File: src/rtl/uart_receiver_counter_if.sv
// Bundle between the UART receiver and its bit-timing generator: baud divisor in,
// per-bit sample strobe and end-of-frame strobe out.
interface uart_receiver_counter_if;
    logic [15:0] receive_count_value;
    logic        receive_enable;
    logic        receive_finish;

    modport master (
        output receive_count_value,
        input  receive_enable,
        input  receive_finish
    );

    modport slave (
        input  receive_count_value,
        output receive_enable,
        output receive_finish
    );
endinterface

File: src/rtl/uart_receiver_counter.sv
// UART receive bit-timing generator: after reset release, strobes enable at the
// centre of every frame bit and finish at the final stop-bit sample.
module uart_receiver_counter #(
    parameter int DATA_BITS = 8,
    parameter int PARITY_EN = 0,
    parameter int STOP_BITS = 1
) (
    input  logic                    i_sys_clk,
    input  logic                    i_rst,
    uart_receiver_counter_if.slave  bus
);
    localparam int         FRAME_BITS = 1 + DATA_BITS + PARITY_EN + STOP_BITS;
    localparam logic [3:0] FB_IDX     = 4'(FRAME_BITS);

    localparam logic [1:0] ST_HALF = 2'd0;
    localparam logic [1:0] ST_BIT  = 2'd1;
    localparam logic [1:0] ST_DONE = 2'd2;

    logic [1:0]  state_q, state_d;
    logic [15:0] count_q, count_d;
    logic [3:0]  bit_idx_q, bit_idx_d;
    logic [15:0] n_q;
    logic [15:0] n_load;
    logic [15:0] half_val;
    logic        enable_q, enable_d;
    logic        finish_q, finish_d;

    // Divisors below 2 would give a zero-length half bit; clamp them to 2.
    assign n_load   = (bus.receive_count_value < 16'd2) ? 16'd2 : bus.receive_count_value;
    assign half_val = n_q >> 1;

    always_comb begin
        state_d   = state_q;
        count_d   = count_q;
        bit_idx_d = bit_idx_q;
        enable_d  = 1'b0;
        finish_d  = 1'b0;
        case (state_q)
            ST_HALF: begin
                if (count_q == half_val - 16'd1) begin
                    enable_d  = 1'b1;
                    bit_idx_d = 4'd1;
                    count_d   = 16'd0;
                    state_d   = ST_BIT;
                end else begin
                    count_d = count_q + 16'd1;
                end
            end
            ST_BIT: begin
                if (count_q == n_q - 16'd1) begin
                    enable_d  = 1'b1;
                    count_d   = 16'd0;
                    bit_idx_d = bit_idx_q + 4'd1;
                    if (bit_idx_q + 4'd1 == FB_IDX) begin
                        finish_d = 1'b1;
                        state_d  = ST_DONE;
                    end
                end else begin
                    count_d = count_q + 16'd1;
                end
            end
            ST_DONE: begin
                state_d = ST_DONE;
            end
            default: begin
                state_d = ST_DONE;
            end
        endcase
    end

    // The divisor is captured only while reset is held, so it is frozen per frame.
    always_ff @(posedge i_sys_clk) begin
        if (i_rst) begin
            state_q   <= ST_HALF;
            count_q   <= 16'd0;
            bit_idx_q <= 4'd0;
            enable_q  <= 1'b0;
            finish_q  <= 1'b0;
            n_q       <= n_load;
        end else begin
            state_q   <= state_d;
            count_q   <= count_d;
            bit_idx_q <= bit_idx_d;
            enable_q  <= enable_d;
            finish_q  <= finish_d;
        end
    end

    assign bus.receive_enable = enable_q;
    assign bus.receive_finish = finish_q;
endmodule

File: src/flat_wrapper.sv
// flat-port wrapper written by rule: the top's interface ports become plain ports
module uart_receiver_counter_flat 
#(
    parameter int DATA_BITS = 8,
    parameter int PARITY_EN = 0,
    parameter int STOP_BITS = 1
)
  (i_sys_clk, i_rst, bus_receive_count_value, bus_receive_enable, bus_receive_finish);
  uart_receiver_counter_if bus_i ();
  input  logic i_sys_clk;
  input  logic i_rst;
  input wire logic [$bits(bus_i.receive_count_value)-1:0] bus_receive_count_value;
  output wire logic [$bits(bus_i.receive_enable)-1:0] bus_receive_enable;
  output wire logic [$bits(bus_i.receive_finish)-1:0] bus_receive_finish;
  assign bus_i.receive_count_value = bus_receive_count_value;
  assign bus_receive_enable = bus_i.receive_enable;
  assign bus_receive_finish = bus_i.receive_finish;
  uart_receiver_counter #(.DATA_BITS(DATA_BITS), .PARITY_EN(PARITY_EN), .STOP_BITS(STOP_BITS)) u_core (.i_sys_clk(i_sys_clk), .i_rst(i_rst), .bus(bus_i));
endmodule
File: config.mk
export PLATFORM = asap7
export DESIGN_NAME = uart_receiver_counter_flat
export DESIGN_NICKNAME = d
export VERILOG_FILES = /design/src/rtl/uart_receiver_counter_if.sv /design/src/rtl/uart_receiver_counter.sv /design/src/flat_wrapper.sv
export SDC_FILE = /design/constraint.sdc
export NUM_CORES = 1
export LEC_CHECK = 0
export ABC_CLOCK_PERIOD_IN_PS = 550
export CAP_MARGIN = 10
export CORE_ASPECT_RATIO = 0.6
export CORE_UTILIZATION = 45
export CORNER = TC
export DETAILED_ROUTE_END_ITERATION = 7
export DONT_BUFFER_PORTS = 1
export PLACE_DENSITY = 0.68
export SYNTH_ARGS = -nofsm -noshare
export SYNTH_HDL_FRONTEND = slang
export SYNTH_SLANG_ARGS = --single-unit
File: constraint.sdc
# times in ps, capacitances in fF
create_clock -name i_sys_clk -period 550 [get_ports i_sys_clk]
set_input_delay 110 -clock i_sys_clk [delete_from_list [all_inputs] [get_ports i_sys_clk]]
set_output_delay 110 -clock i_sys_clk [all_outputs]
set_load 1 [all_outputs]
; ---- After elaboration in Yosys (flattened, before gate mapping)
; Index checks and enable logic that the tools add are counted.
; Widths: inputs -> output; s select.
[totals]
register_bits = 40
output_inout_bits = 2
latch_bits = 0
mem_bits_ro = 0
mem_count = 0
inputBits = 18
mem_bits_rw = 0
[op_classes]
muxes = 14
mul = 0
bitwise = 2
div = 0
add_sub_neg = 4
shift = 0
reduce_logical = 5
magnitude_cmp = 1
n_eq_ne = 7
[op_table]
columns = cell, n
row1 = $eq 16x16->1, 2
row2 = $mux 16, 2
row3 = $pmux 16 s2, 1
row4 = $add 16x1->16 const B, 1
row5 = $lt 16x2->1 const B, 1
row6 = $sub 15x1->16 const B, 1
row7 = $sub 16x1->16 const B, 1
row8 = $mux 4, 2
row9 = $pmux 4 s2, 1
row10 = $mux 2, 3
row11 = $ne 2x1->1 const B, 3
row12 = $reduce_and 3->1, 2
row13 = $add 4x1->4 const B, 1
row14 = $eq 4x4->1 const B, 1
row15 = $pmux 2 s2, 1
row16 = $mux 1, 3
row17 = $reduce_or 3->1, 1
row18 = $eq 2x1->1 const B, 1
row19 = $logic_not 2->1, 1
row20 = $not 1->1, 2
row21 = $pmux 1 s2, 1
row22 = $reduce_bool 2->1, 1

; ---- Logic depth before layout (Yosys ltp)
; Gate-level depths: netlist of the first run.
[logic_depth]
word_depth = 5
depth_mapped = 12
mapped_depth_nobuf = 8

; ---- Least setup slack after synthesis of the first run
; OpenSTA, ideal clock, no wires.
[synth_path]
path_type = reg-to-reg
from = register u_core.state_q[1]
to = register u_core.count_q[15]
path_slack_ps = 151.8
stages_incl_launch_ff = 9
n_path_buf = 0
required_ps = 528.4
synth_period_minus_slack_ps = 398.2
arrival_time_ps = 376.5
cell_sequence = DFFHQNx1 > INVx2 > OR5x1 > OR4x1 > OR5x1 > OR3x1 > OR3x1 > XNOR2x1 > NOR3x1
[synth_between]
elab_chain_len = 2
word_cells_on_any_way = 4
cone_classes = eq/ne: 1 / mux: 1 / reduce/logical: 2
[synth_rtl]
columns = element, line_no
row1 = from (decl), uart_receiver_counter.sv:19  ; logic [1:0] state_q, state_d;
row2 = from (signal assigned), uart_receiver_counter.sv:81  ; state_q <= state_d;
row3 = $eq 2x1->1 / $logic_not 2->1 (equally long branches), uart_receiver_counter.sv:38  ; case (state_q)
row4 = $pmux 16 s2 / $reduce_bool 2->1 (equally long branches), n/a
row5 = to (signal assigned), uart_receiver_counter.sv:82  ; count_q <= count_d;
row6 = to (decl), uart_receiver_counter.sv:20  ; logic [15:0] count_q, count_d;
; Parallel ways exist; a longest one is shown, timed or not.
; A chain may end at the register's enable or synchronous reset.

; ---- Worst setup path after layout of the first run
[layout_path]
from = register u_core.n_q[3]
to = register u_core.count_q[9]
[layout_between]
elab_chain_len = 4
word_cells_on_any_way = 7
cone_classes = add/sub: 2 / eq/ne: 2 / mux: 3
[layout_rtl]
columns = element, line_no
row1 = from (decl), uart_receiver_counter.sv:22  ; logic [15:0] n_q;
row2 = from (signal assigned), uart_receiver_counter.sv:79  ; n_q <= n_load;
row3 = $sub 16x1->16 / $sub 15x1->16 (equally long branches), "uart_receiver_counter.sv:50, uart_receiver_counter.sv:40"
row4 = $eq 16x16->1 (on tied branches), "uart_receiver_counter.sv:50, uart_receiver_counter.sv:40"
row5 = $mux 16 (on tied branches), "uart_receiver_counter.sv:50, uart_receiver_counter.sv:40"
row6 = $pmux 16 s2 (*), uart_receiver_counter.sv:38
; Every way passes the cells marked *; elsewhere a longest branch is shown, timed or not.

==> run summary, run 1 <==
floorplan die height - 9.83 um
CP Capture Type - flop
final worst-path setup slack - 70.1 ps
Setup CP Type - reg -> reg
mean cell area of the mapped netlist - 0.130 sq um
total count of hold-check failures in the final report - 0
Final TNS setup - 0 ps
power density normalized to cell area - 4270 nW/um^2
ANT nets after route - 0
overall power consumption - 0.000198 W
highest signal layer in the routed design - M6
number of buffers and inverters on the critical path - 0
number of port buffers - 0
final wirelength - 873 um
number of buffers inserted during clock tree synthesis - 5
CTS Sinks - 40
# Max-Cap Violations - 0
area overhead of the layout relative to synthesis - 0.762%
Detail Placement HPWL - 675 um
Die Footprint - 148 sq um
pin count of the biggest net entering global routing - 36
number of synthesized register bits - 40
post-route M2 wirelength - 402 um
count of warnings emitted by yosys - 1
CP Cell Sequence - AND4x2 > AND4x2 > XNOR2x1 > AND5x1 > AND5x1 > AO21x1 > NOR2x2 > AND2x4
clock latency on the worst-skew pair - 58 ps
crit-path max cell delay - 87 ps
CTS resizes - 0
number of global-route vias before repair - 2748
cell family with most CP delay - simple AND/OR/NAND/NOR gates
highest ir drop seen on vdd - 1.03 mV
number of setup violations in the final report - 0
most common flop cell mapped by yosys - DFFHQNx1_ASAP7_75t_R
first-pass iteration count of the detailed router - 4
wire length of the first global-routing pass - 1.38 mm
Tightest Pin Transition - 139 ps
drt first-iter violations - 117
worst-case clock buffer depth - 2
most common library cell in the layout ignoring fill and taps - DFFHQNx1_ASAP7_75t_R
effective utilization at floorplan - 46.7%
clock slew at reported path FFs - 26 ps
buffers inserted during post-CTS setup optimization - 0
outcome - finished, final reports clean
count of fill cells added during filler insertion - 492
GP Congestion - 0.593
share of layout cells above drive strength 1 - 34.6%
Detail Route M3 WL - 336 um
number of different library cells in the post-synthesis netlist - 40
Cells after Synth - 355
CORE AREA - 98.4 sq um
data arrival time of the worst path - 534 ps
hold_buf cts - 0
number of nets in the synthesized netlist - 373
top achievable clock speed - 2080 MHz
Period minus WS final - 480 ps
global router's overall resource usage - 7.33%
critical path fanouts, max - 24
setup repair after global routing missed its margin - false
CTS Root Cell - BUFx4_ASAP7_75t_R
max-slew violation count - 0
worst clock skew - 4.11 ps
synthesized cell area - 46.0 sq um
level count of the clock H-tree - 2
horizontal die dimension - 15.1 um
Max transition margin - 56.6%
WL/cell - 2.20 um
placement-stage worst setup slack - 81.1 ps
async set-reset flop share out of synthesis - 0%
Leak - 38.4 nW
slowest CP cell - AND4x2_ASAP7_75t_R
standard-cell rows - 28
detailed-route DRC error count - 0
highest-count cells in the layout ignoring fill and taps - DFFHQNx1_ASAP7_75t_R (40), NAND2x1_ASAP7_75t_R (34), XNOR2x2_ASAP7_75t_R (32)
class of the tightest hold or removal check - in -> reg
fraction of the yosys area taken by sequential cells - 25.4%
DR vias - 3103
via-per-instance ratio - 7.82
element type at the critical path start - flop
M4 wire len - 122 um
share of the cycle needed by the critical path after routing - 87.3%
Final Net Count - 358
clock tree from TritonCTS - built
Remaining Overflow, GRT - 0
Boundary Pins - 20
Antenna Cells - 0
utilization after layout - 47.1%
endpoint required time on the critical path - 605 ps
-- kinds of logic after synthesis --
| logic type | share of synthesized area (%) |
|---|---|
| xor+xnor | 19.6 |
| buf+inv | 7.64 |
| simple gates | 33.9 |
| fa+ha+maj | 0.285 |
| compound gates | 13.2 |
| flops | 25.4 |
-- area by class of cell --
class | instances | area, sq um | area share [%]
inverter | 23 | 1.02 | 2.20
clock buffer | 7 | 0.787 | 1.70
multi-input combinational | 266 | 30.8 | 66.5
tap | 56 | 1.63 | 3.52
sequential | 40 | 11.7 | 25.2
timing repair buffer | 4 | 0.350 | 0.755
clock inverter | 1 | 0.0729 | 0.157
-- worst register-to-register path, stage by stage (launching register included) --
cell and delay, ps:
DFFHQNx1_ASAP7_75t_R 86, AND4x2_ASAP7_75t_R 87, AND4x2_ASAP7_75t_R 64, XNOR2x1_ASAP7_75t_R 26, AND5x1_ASAP7_75t_R 42, AND5x1_ASAP7_75t_R 45
AO21x1_ASAP7_75t_R 44, NOR2x2_ASAP7_75t_R 48, AND2x4_ASAP7_75t_R 35
-- power breakdown --
part | total, W | internal [W] | switching [W]
Sequential | 0.0000979 | 0.0000892 | 0.00000865
Combinational | 0.0000431 | 0.0000240 | 0.0000191
Clock | 0.0000567 | 0.0000266 | 0.0000301
Total | 0.000198 | 0.000140 | 0.0000578
-- sequential cells by signal (all words and copies together) (netlist names) --
name	flops
u_core.count_q	16
u_core.n_q	16
u_core.bit_idx_q	4
u_core.state_q	2
u_core.bus.receive_enable	1
u_core.bus.receive_finish	1
-- per-stage QoR --
step	instances	hold WS [ps]	instance area, sq um
after floorplan	355	67.4	46.0
after global placement	389	65.9	45.5
after detailed placement	389	65.7	45.5
after CTS	397	41.1	46.3
after global routing	397	38.2	46.3
final	397	40.2	46.3
-- per-layer routing --
| layer | track usage, % | vias up |
|---|---|---|
| M5 | 0.987 | 2 |
| M1 | - | 1209 |
| M4 | 3.64 | 13 |
| M3 | 11.0 | 205 |
| M2 | 20.3 | 1674 |
| M6 | 0.344 | 0 |
| M7 | 0 | - |
-- path summary, 6_finish.rpt --
check	depth (start not counted)	from	end	slack [ps]
hold reg to reg	2	u_core.n_q[5]$_SDFFCE_PN0P_	u_core.n_q[5]$_SDFFCE_PN0P_	66
hold / removal	1	i_rst	u_core.n_q[0]$_SDFFCE_PN0P_	40
setup reg to reg	8	u_core.n_q[3]$_SDFFCE_PN0P_	u_core.count_q[9]$_SDFFE_PP0P_	70
setup / recovery	8	u_core.n_q[3]$_SDFFCE_PN0P_	u_core.count_q[9]$_SDFFE_PP0P_	70
-- cells in the mapped netlist (all sizes together) (2+ instances only) --
cell    instances  area [sq um]
NOR3            4         0.642
AOI22           4         0.583
OR3            17          1.49
AO21           11         0.962
AND2           17          1.84
INV            23          1.02
OR4             7         0.714
XOR2           22          3.54
AOI21           2         0.233
BUF            26          2.49
NAND2          34          2.97
OAI21          11          1.28
AND4           15          1.59
XNOR2          34          5.48
OR5             4         0.467
OA21           19          1.94
AND5           16          1.87
NOR2            4         0.408
OR2             3         0.262
NAND3           4         0.642
DFFHQN         40          11.7
AND3           30          2.68
No activity file was read; power rests on OpenSTA's default activity.
==> run 2, diff against run 1 <==
--- a/config.mk
+++ b/config.mk
@@ -14,4 +14,5 @@
 export DONT_BUFFER_PORTS = 1
 export PLACE_DENSITY = 0.68
+export SETUP_SLACK_MARGIN = 2.0
 export SYNTH_ARGS = -nofsm -noshare
 export SYNTH_HDL_FRONTEND = slang
==> constraint.sdc (replaced) <==
# times in ps, capacitances in fF
create_clock -name i_sys_clk -period 550 [get_ports i_sys_clk]
set_input_delay 27.5 -clock i_sys_clk [delete_from_list [all_inputs] [get_ports i_sys_clk]]
set_output_delay 27.5 -clock i_sys_clk [all_outputs]
set_load 1 [all_outputs]
==> run 2 against run 1 <==
Effect of this change:
- critical path depth stayed put
- core utilization grew 2.6 points
- die area stayed put
- routed wire length up 4.2%
- total power grew 2.6%
- fmax about the same
- critical path type unchanged
==> run summary, run 2 (same netlist as run 1, synthesis figures left out) <==
Final Net Count - 393 (was 358)
wire length of the first global-routing pass - 1.42 mm (was 1.38 mm)
endpoint of the worst-slack reg-to-reg timing path - u_core.count_q[9]$_SDFFE_PP0P_ (unchanged)
area overhead of the layout relative to synthesis - 6.31% (was 0.762%)
top achievable clock speed - 2090 MHz (was 2080 MHz)
sequential group share of total power - 48.3% (was 49.5%)
Setup CP Type - reg -> reg (unchanged)
M4 track demand over resource in global routing - 3.80% (was 3.64%)
most common library cell in the layout ignoring fill and taps - DFFHQNx1_ASAP7_75t_R (unchanged)
CTS Sinks - 40 (unchanged)
GR Layer Usage M3 - 11.5% (was 11.0%)
WL/cell - 2.11 um (was 2.20 um)
Die Footprint - 148 sq um (unchanged)
Detail Route M3 WL - 342 um (was 336 um)
endpoint required time on the critical path - 605 ps (about the same)
highest-count cells in the layout ignoring fill and taps - DFFHQNx1_ASAP7_75t_R (40), BUFx2_ASAP7_75t_R (36), NAND2x1_ASAP7_75t_R (34) (was DFFHQNx1_ASAP7_75t_R (40), NAND2x1_ASAP7_75t_R (34), XNOR2x2_ASAP7_75t_R (32))
ANT nets after route - 0 (unchanged)
horizontal die dimension - 15.1 um (unchanged)
highest ir drop seen on vdd - 1.54 mV (was 1.03 mV)
CP Cell Sequence - AND4x2 > AND4x2 > XNOR2x1 > AND5x1 > AND5x1 > AO21x1 > NOR2x2 > AND2x4 (unchanged)
Finished Layout Cells - 432 (was 397)
CORE AREA - 98.4 sq um (unchanged)
share of total power consumed by net switching - 29.0% (was 29.3%)
worst clock skew - 3.51 ps (was 4.11 ps)
setup repair after global routing missed its margin - false (unchanged)
worst hold path endpoint - u_core.n_q[0]$_SDFFCE_PN0P_ (unchanged)
detailed-route DRC error count - 0 (unchanged)
CTS resizes - 0 (unchanged)
Remaining Overflow, GRT - 0 (unchanged)
standard-cell rows - 28 (unchanged)
number of port buffers - 0 (unchanged)
element type at the critical path start - flop (unchanged)
data arrival time of the worst path - 534 ps (about the same)
relative contribution of combinational cells to total power - 24.3% (was 21.8%)
global-route M2 utilization - 21.3% (was 20.3%)
effective utilization at floorplan - 46.7% (unchanged)
Detail Placement HPWL - 679 um (was 675 um)
utilization after layout - 49.7% (was 47.1%)
Antenna Cells - 0 (unchanged)
launch instance of the worst min-delay path - bus_receive_count_value[0] (was i_rst)
power share of the clock group - 27.4% (was 28.7%)
number of cells on the worst hold path - 4 (was 1)
Leak - 40.8 nW (was 38.4 nW)
number of buffers inserted during clock tree synthesis - 5 (unchanged)
worst-case clock buffer depth - 2 (unchanged)
reg-to-reg startpoint - u_core.n_q[3]$_SDFFCE_PN0P_ (unchanged)
busiest grt layer - M2 (unchanged)
CTS Root Cell - BUFx4_ASAP7_75t_R (unchanged)
class of the tightest hold or removal check - in -> reg (unchanged)
clock latency on the worst-skew pair - 58 ps (about the same)
total count of hold-check failures in the final report - 0 (unchanged)
GP Congestion - 0.588 (was 0.593)
pin count of the biggest net entering global routing - 36 (unchanged)
max-slew violation count - 0 (unchanged)
CP Capture Type - flop (unchanged)
level count of the clock H-tree - 2 (unchanged)
first-pass iteration count of the detailed router - 4 (unchanged)
overall power consumption - 0.000203 W (was 0.000198 W)
registers with the most flip-flops - u_core.count_q (16), u_core.n_q (16), u_core.bit_idx_q (4) (unchanged)
share of layout cells above drive strength 1 - 40.7% (was 34.6%)
clock tree from TritonCTS - built (unchanged)
Boundary Pins - 20 (unchanged)
global router's overall resource usage - 7.62% (was 7.33%)
critical path fanouts, max - 24 (unchanged)
crit-path max cell delay - 87 ps (about the same)
slowest CP cell - AND4x2_ASAP7_75t_R (unchanged)
power density normalized to cell area - 4150 nW/um^2 (was 4270 nW/um^2)
minimum setup slack among reg-to-reg paths - 70 ps (about the same)
path depth of the worst reg2reg path - 8 (unchanged)
outcome - finished, final reports clean (unchanged)
clock slew at reported path FFs - 25 ps (was 26 ps)
post-route M2 wirelength - 437 um (was 402 um)
hold_buf cts - 34 (was 0)
Tightest Pin Transition - 144 ps (was 139 ps)
Switch Pwr - 0.0000588 W (was 0.0000578 W)
Period minus WS final - 480 ps (about the same)
Final TNS setup - 0 ps (unchanged)
M4 wire len - 120 um (was 122 um)
final wirelength - 910 um (was 873 um)
DR vias - 3286 (was 3103)
share of the cycle needed by the critical path after routing - 87.2% (was 87.3%)
number of setup violations in the final report - 0 (unchanged)
Max transition margin - 55.1% (was 56.6%)
buffers inserted during post-CTS setup optimization - 0 (unchanged)
number of global-route vias before repair - 2854 (was 2748)
# Max-Cap Violations - 0 (unchanged)
cell-internal power - 0.000144 W (was 0.000140 W)
placed cell count - 389 (unchanged)
via-per-instance ratio - 7.61 (was 7.82)
floorplan die height - 9.83 um (unchanged)
drt first-iter violations - 152 (was 117)
==> run 2: worst max-delay path: cells and delay by family, from the launching register on <==
family / cells / cell delay [ps]
AND/OR/NAND/NOR: 6 / 314
XOR/XNOR: 1 / 26
flip-flops: 1 / 84
AO/OA/AOI/OAI: 1 / 43
==> run 2: power by group through the flow <==
stage / Combinational (W) / Clock (W) / Sequential (W)
2_1_floorplan: 0.0000483 / 0 / 0.0000957
3_3_place_gp: 0.0000427 / 0 / 0.000101
3_5_place_dp: 0.0000428 / 0 / 0.000101
4_1_cts: 0.0000488 / 0.0000558 / 0.0000978
5_1_grt: 0.0000513 / 0.0000588 / 0.0000984
6_report: 0.0000494 / 0.0000556 / 0.0000979
==> run 2: worst max-delay path by stage <==
stage	startpoint	to	slack [ps]	cells after the start
detailed placement	u_core.n_q[3]$_SDFFCE_PN0P_	u_core.count_q[9]$_SDFFE_PP0P_	81	8
finish	u_core.n_q[3]$_SDFFCE_PN0P_	u_core.count_q[9]$_SDFFE_PP0P_	70	8
floorplan	u_core.state_q[1]$_SDFFE_PP0P_	u_core.count_q[15]$_SDFFE_PP0P_	152	8
global placement	u_core.n_q[3]$_SDFFCE_PN0P_	u_core.count_q[9]$_SDFFE_PP0P_	86	8
global route	u_core.n_q[3]$_SDFFCE_PN0P_	u_core.count_q[9]$_SDFFE_PP0P_	60	8
CTS	u_core.n_q[3]$_SDFFCE_PN0P_	u_core.count_q[9]$_SDFFE_PP0P_	76	8
==> run 2: layer usage <==
metal,part of all wire [%],up-vias
M7,0,-
M6,0,0
M5,1.1,0
M4,13,19
M3,38,225
M2,48,1763
M1,-,1279
==> run 2: cell type report <==
type | count | area (sq um)
inverter | 23 | 1.02
clock inverter | 1 | 0.0729
sequential | 40 | 11.7
timing repair buffer | 39 | 2.90
tap | 56 | 1.63
fill | 480 | 49.5
clock buffer | 7 | 0.787
multi-input combinational | 266 | 30.8
==> run 2: stage by stage <==
step / hold slack (ps) / setup slack [ps] / area, sq um
finish: 4.35 / 70.4 / 48.9
global route: 2.53 / 59.8 / 48.9
CTS: 0.643 / 75.7 / 48.8
detailed placement: 24.0 / 81.0 / 45.5
global placement: 24.2 / 86.0 / 45.5
floorplan: 32.1 / 152 / 46.0
==> run 3, diff against run 2 <==
Settings changed: ABC_AREA set to 1.
==> run 3 against run 2 <==
Effect of this change:
- combinational power grew 84%
- sequential cell count is the same
- critical endpoint is now u_core.count_q[0]$_SDFFE_PP0P_
- area after synthesis increased by 33%
- largest power group unchanged
- worst hold slack better by 0.73 ps
- non-clock buffer count shrank 2
- largest cell class unchanged
- global-route usage rose by 0.66 points
==> run summary, run 3 <==
pin count of the biggest net entering global routing - 40 (was 36)
placed inst area - 61.6 sq um (was 45.5 sq um)
number of setup violations in the final report - 0 (unchanged)
post-route M2 wirelength - 605 um (was 437 um)
effective utilization at floorplan - 45.7% (was 46.7%)
clock slew at reported path FFs - 24 ps (was 25 ps)
wire length of the first global-routing pass - 1.92 mm (was 1.42 mm)
most common library cell in the layout ignoring fill and taps - NOR2x1_ASAP7_75t_R (was DFFHQNx1_ASAP7_75t_R)
Detail Placement HPWL - 1.02 mm (was 679 um)
cell type with the largest total area after synthesis - DFFHQNx1_ASAP7_75t_R (unchanged)
number of synthesized register bits - 40 (unchanged)
global router's overall resource usage - 8.29% (was 7.62%)
Antenna Cells - 0 (unchanged)
share of layout cells above drive strength 1 - 29.3% (was 40.7%)
utilization after layout - 48.4% (was 49.7%)
class of the tightest hold or removal check - in -> reg (unchanged)
Detail Route M3 WL - 474 um (was 342 um)
Boundary Pins - 20 (unchanged)
CP Capture Type - flop (unchanged)
number of port buffers - 0 (unchanged)
cell area after layout - 64.7 sq um (was 48.9 sq um)
drt first-iter violations - 77 (was 152)
worst-case clock buffer depth - 2 (unchanged)
slowest CP cell - DFFHQNx1_ASAP7_75t_R (was AND4x2_ASAP7_75t_R)
DR vias - 4036 (was 3286)
crit-path max cell delay - 101 ps (was 87 ps)
final wirelength - 1.23 mm (was 910 um)
cell family with most CP delay - simple AND/OR/NAND/NOR gates (unchanged)
Period minus WS final - 477 ps (was 480 ps)
# Max-Cap Violations - 0 (unchanged)
Leak - 49.4 nW (was 40.8 nW)
endpoint required time on the critical path - 594 ps (was 605 ps)
worst clock skew - 3.80 ps (was 3.51 ps)
highest-count cells in the layout ignoring fill and taps - NOR2x1_ASAP7_75t_R (64), INVx1_ASAP7_75t_R (62), NAND2x1_ASAP7_75t_R (53) (was DFFHQNx1_ASAP7_75t_R (40), BUFx2_ASAP7_75t_R (36), NAND2x1_ASAP7_75t_R (34))
most common flop cell mapped by yosys - DFFHQNx1_ASAP7_75t_R (unchanged)
buffers inserted during post-CTS setup optimization - 0 (unchanged)
Tightest Pin Transition - 248 ps (was 144 ps)
outcome - finished, final reports clean (unchanged)
reg-to-reg startpoint - u_core.n_q[1]$_SDFFCE_PN1P_ (was u_core.n_q[3]$_SDFFCE_PN0P_)
number of different library cells in the post-synthesis netlist - 37 (was 40)
Setup CP Type - reg -> reg (unchanged)
detailed-route DRC error count - 0 (unchanged)
most frequent cells after synthesis - NOR2x1_ASAP7_75t_R (64), INVx1_ASAP7_75t_R (62), NAND2x1_ASAP7_75t_R (53) (was DFFHQNx1_ASAP7_75t_R (40), NAND2x1_ASAP7_75t_R (34), XNOR2x2_ASAP7_75t_R (32))
first-pass iteration count of the detailed router - 4 (unchanged)
CP Cell Sequence - NAND2x2 > NOR2x1 > NAND2x2 > NOR2x2 > NAND3x1 > AOI21x1 > NAND2x1 > NOR2x2 > NAND3x2 > OAI21x1 > BUFx3 > AOI211x1 (was AND4x2 > AND4x2 > XNOR2x1 > AND5x1 > AND5x1 > AO21x1 > NOR2x2 > AND2x4)
minimum setup slack among reg-to-reg paths - 73 ps (was 70 ps)
number of buffers and inverters on the critical path - 1 (was 0)
count leader, synth - NOR2x1_ASAP7_75t_R (was DFFHQNx1_ASAP7_75t_R)
max-slew violation count - 0 (unchanged)
CTS resizes - 0 (unchanged)
share of the cycle needed by the critical path after routing - 86.6% (was 87.2%)
power density normalized to cell area - 3720 nW/um^2 (was 4150 nW/um^2)
synthesized cell area - 61.1 sq um (was 46.0 sq um)
start point of the critical path - u_core.n_q[1]$_SDFFCE_PN1P_ (was u_core.n_q[3]$_SDFFCE_PN0P_)
via-per-instance ratio - 6.90 (was 7.61)
M4 wire len - 146 um (was 120 um)
async set-reset flop share out of synthesis - 0% (unchanged)
CORE AREA - 134 sq um (was 98.4 sq um)
ANT nets after route - 0 (unchanged)
area overhead of the layout relative to synthesis - 5.82% (was 6.31%)
total count of hold-check failures in the final report - 0 (unchanged)
fraction of the yosys area taken by sequential cells - 19.1% (was 25.4%)
Cells after Synth - 493 (was 355)
horizontal die dimension - 17.0 um (was 15.1 um)
critical path fanouts, max - 10 (was 24)
clock tree from TritonCTS - built (unchanged)
number of buffers inserted during clock tree synthesis - 5 (unchanged)
clock latency on the worst-skew pair - 57 ps (was 58 ps)
CTS Sinks - 40 (unchanged)
synth top area cells - DFFHQNx1_ASAP7_75t_R (19%), NOR2x1_ASAP7_75t_R (9.2%), XOR2x2_ASAP7_75t_R (8.4%) (was DFFHQNx1_ASAP7_75t_R (25%), XNOR2x2_ASAP7_75t_R (11%), XOR2x2_ASAP7_75t_R (7.3%))
level count of the clock H-tree - 2 (unchanged)
top achievable clock speed - 2100 MHz (was 2090 MHz)
top-area cell type share of the netlist area - 19.1% (was 25.4%)
GP Congestion - 0.595 (was 0.588)
WL/cell - 2.11 um (about the same)
Final TNS setup - 0 ps (unchanged)
mean cell area of the mapped netlist - 0.124 sq um (was 0.130 sq um)
number of nets in the synthesized netlist - 511 (was 373)
data arrival time of the worst path - 520 ps (was 534 ps)
launch instance of the worst min-delay path - bus_receive_count_value[14] (was bus_receive_count_value[0])
registers with the most flip-flops - u_core.count_q (16), u_core.n_q (16), u_core.bit_idx_q (4) (unchanged)
standard-cell rows - 33 (was 28)
Final Net Count - 537 (was 393)
Die Footprint - 188 sq um (was 148 sq um)
element type at the critical path start - flop (unchanged)
highest ir drop seen on vdd - 1.02 mV (was 1.54 mV)
floorplan die height - 11.0 um (was 9.83 um)
Max transition margin - 22.4% (was 55.1%)
count of warnings emitted by yosys - 1 (unchanged)
Remaining Overflow, GRT - 0 (unchanged)
number of global-route vias before repair - 3679 (was 2854)
setup repair after global routing missed its margin - false (unchanged)
CTS Root Cell - BUFx4_ASAP7_75t_R (unchanged)
## run 3: cell type report
type | instances | area (sq um)
Clock buffer | 7 | 0.744
Fill cell | 686 | 69.1
Inverter | 64 | 2.83
Multi-Input combinational cell | 371 | 44.8
Sequential cell | 40 | 11.7
Tap cell | 66 | 1.92
Timing Repair Buffer | 37 | 2.77
## run 3: stage by stage
step	hold WS (ps)	power, W	setup WS, ps	instances
after floorplan	35.7	0.000182	159	493
after global placement	35.8	0.000184	89.8	546
after detailed placement	36.0	0.000184	77.6	546
after CTS	4.30	0.000241	77.2	585
after global routing	2.69	0.000248	51.1	585
final	5.08	0.000241	73.5	585
## run 3: per-layer routing
layer	up-vias	GRT usage (%)
M3	207	12.6
M4	14	3.81
M1	1616	-
M2	2197	23.9
M7	-	0
M5	2	0.573
M6	0	0
## run 3: worst min-delay path, stage by stage
cell and delay, ps:
BUFx2_ASAP7_75t_R 15, AO21x1_ASAP7_75t_R 19, BUFx2_ASAP7_75t_R 17
## run 3: where the power goes
part / switching (W) / internal, W
Sequential: 0.00000891 / 0.0000893
Combinational: 0.0000535 / 0.0000372
Clock: 0.0000286 / 0.0000231
## run 3: repair_timing
| action | in CTS | in global routing |
|---|---|---|
| hold endpoints to repair | 30 | 0 |
| setup endpoints to repair | 0 | 0 |
| hold buffers | 32 | 0 |
## run 3: final timing paths
path | endpoint | depth (start not counted)
worst max-delay path | u_core.count_q[0]$_SDFFE_PP0P_ | 12
worst min-delay path | u_core.n_q[14]$_SDFFCE_PN0P_ | 3
worst max register to register | u_core.count_q[0]$_SDFFE_PP0P_ | 12
worst min register to register | u_core.state_q[1]$_SDFFE_PP0P_ | 1
## run 3: cell families after synthesis
group | count (synthesis) | synth area share, %
and+or+nand+nor | 226 | 43.1
AOI/OAI and AO/OA | 98 | 17.7
buffers and inverters | 82 | 7.70
xor gates and xnor gates | 47 | 12.4
DFF | 40 | 19.1
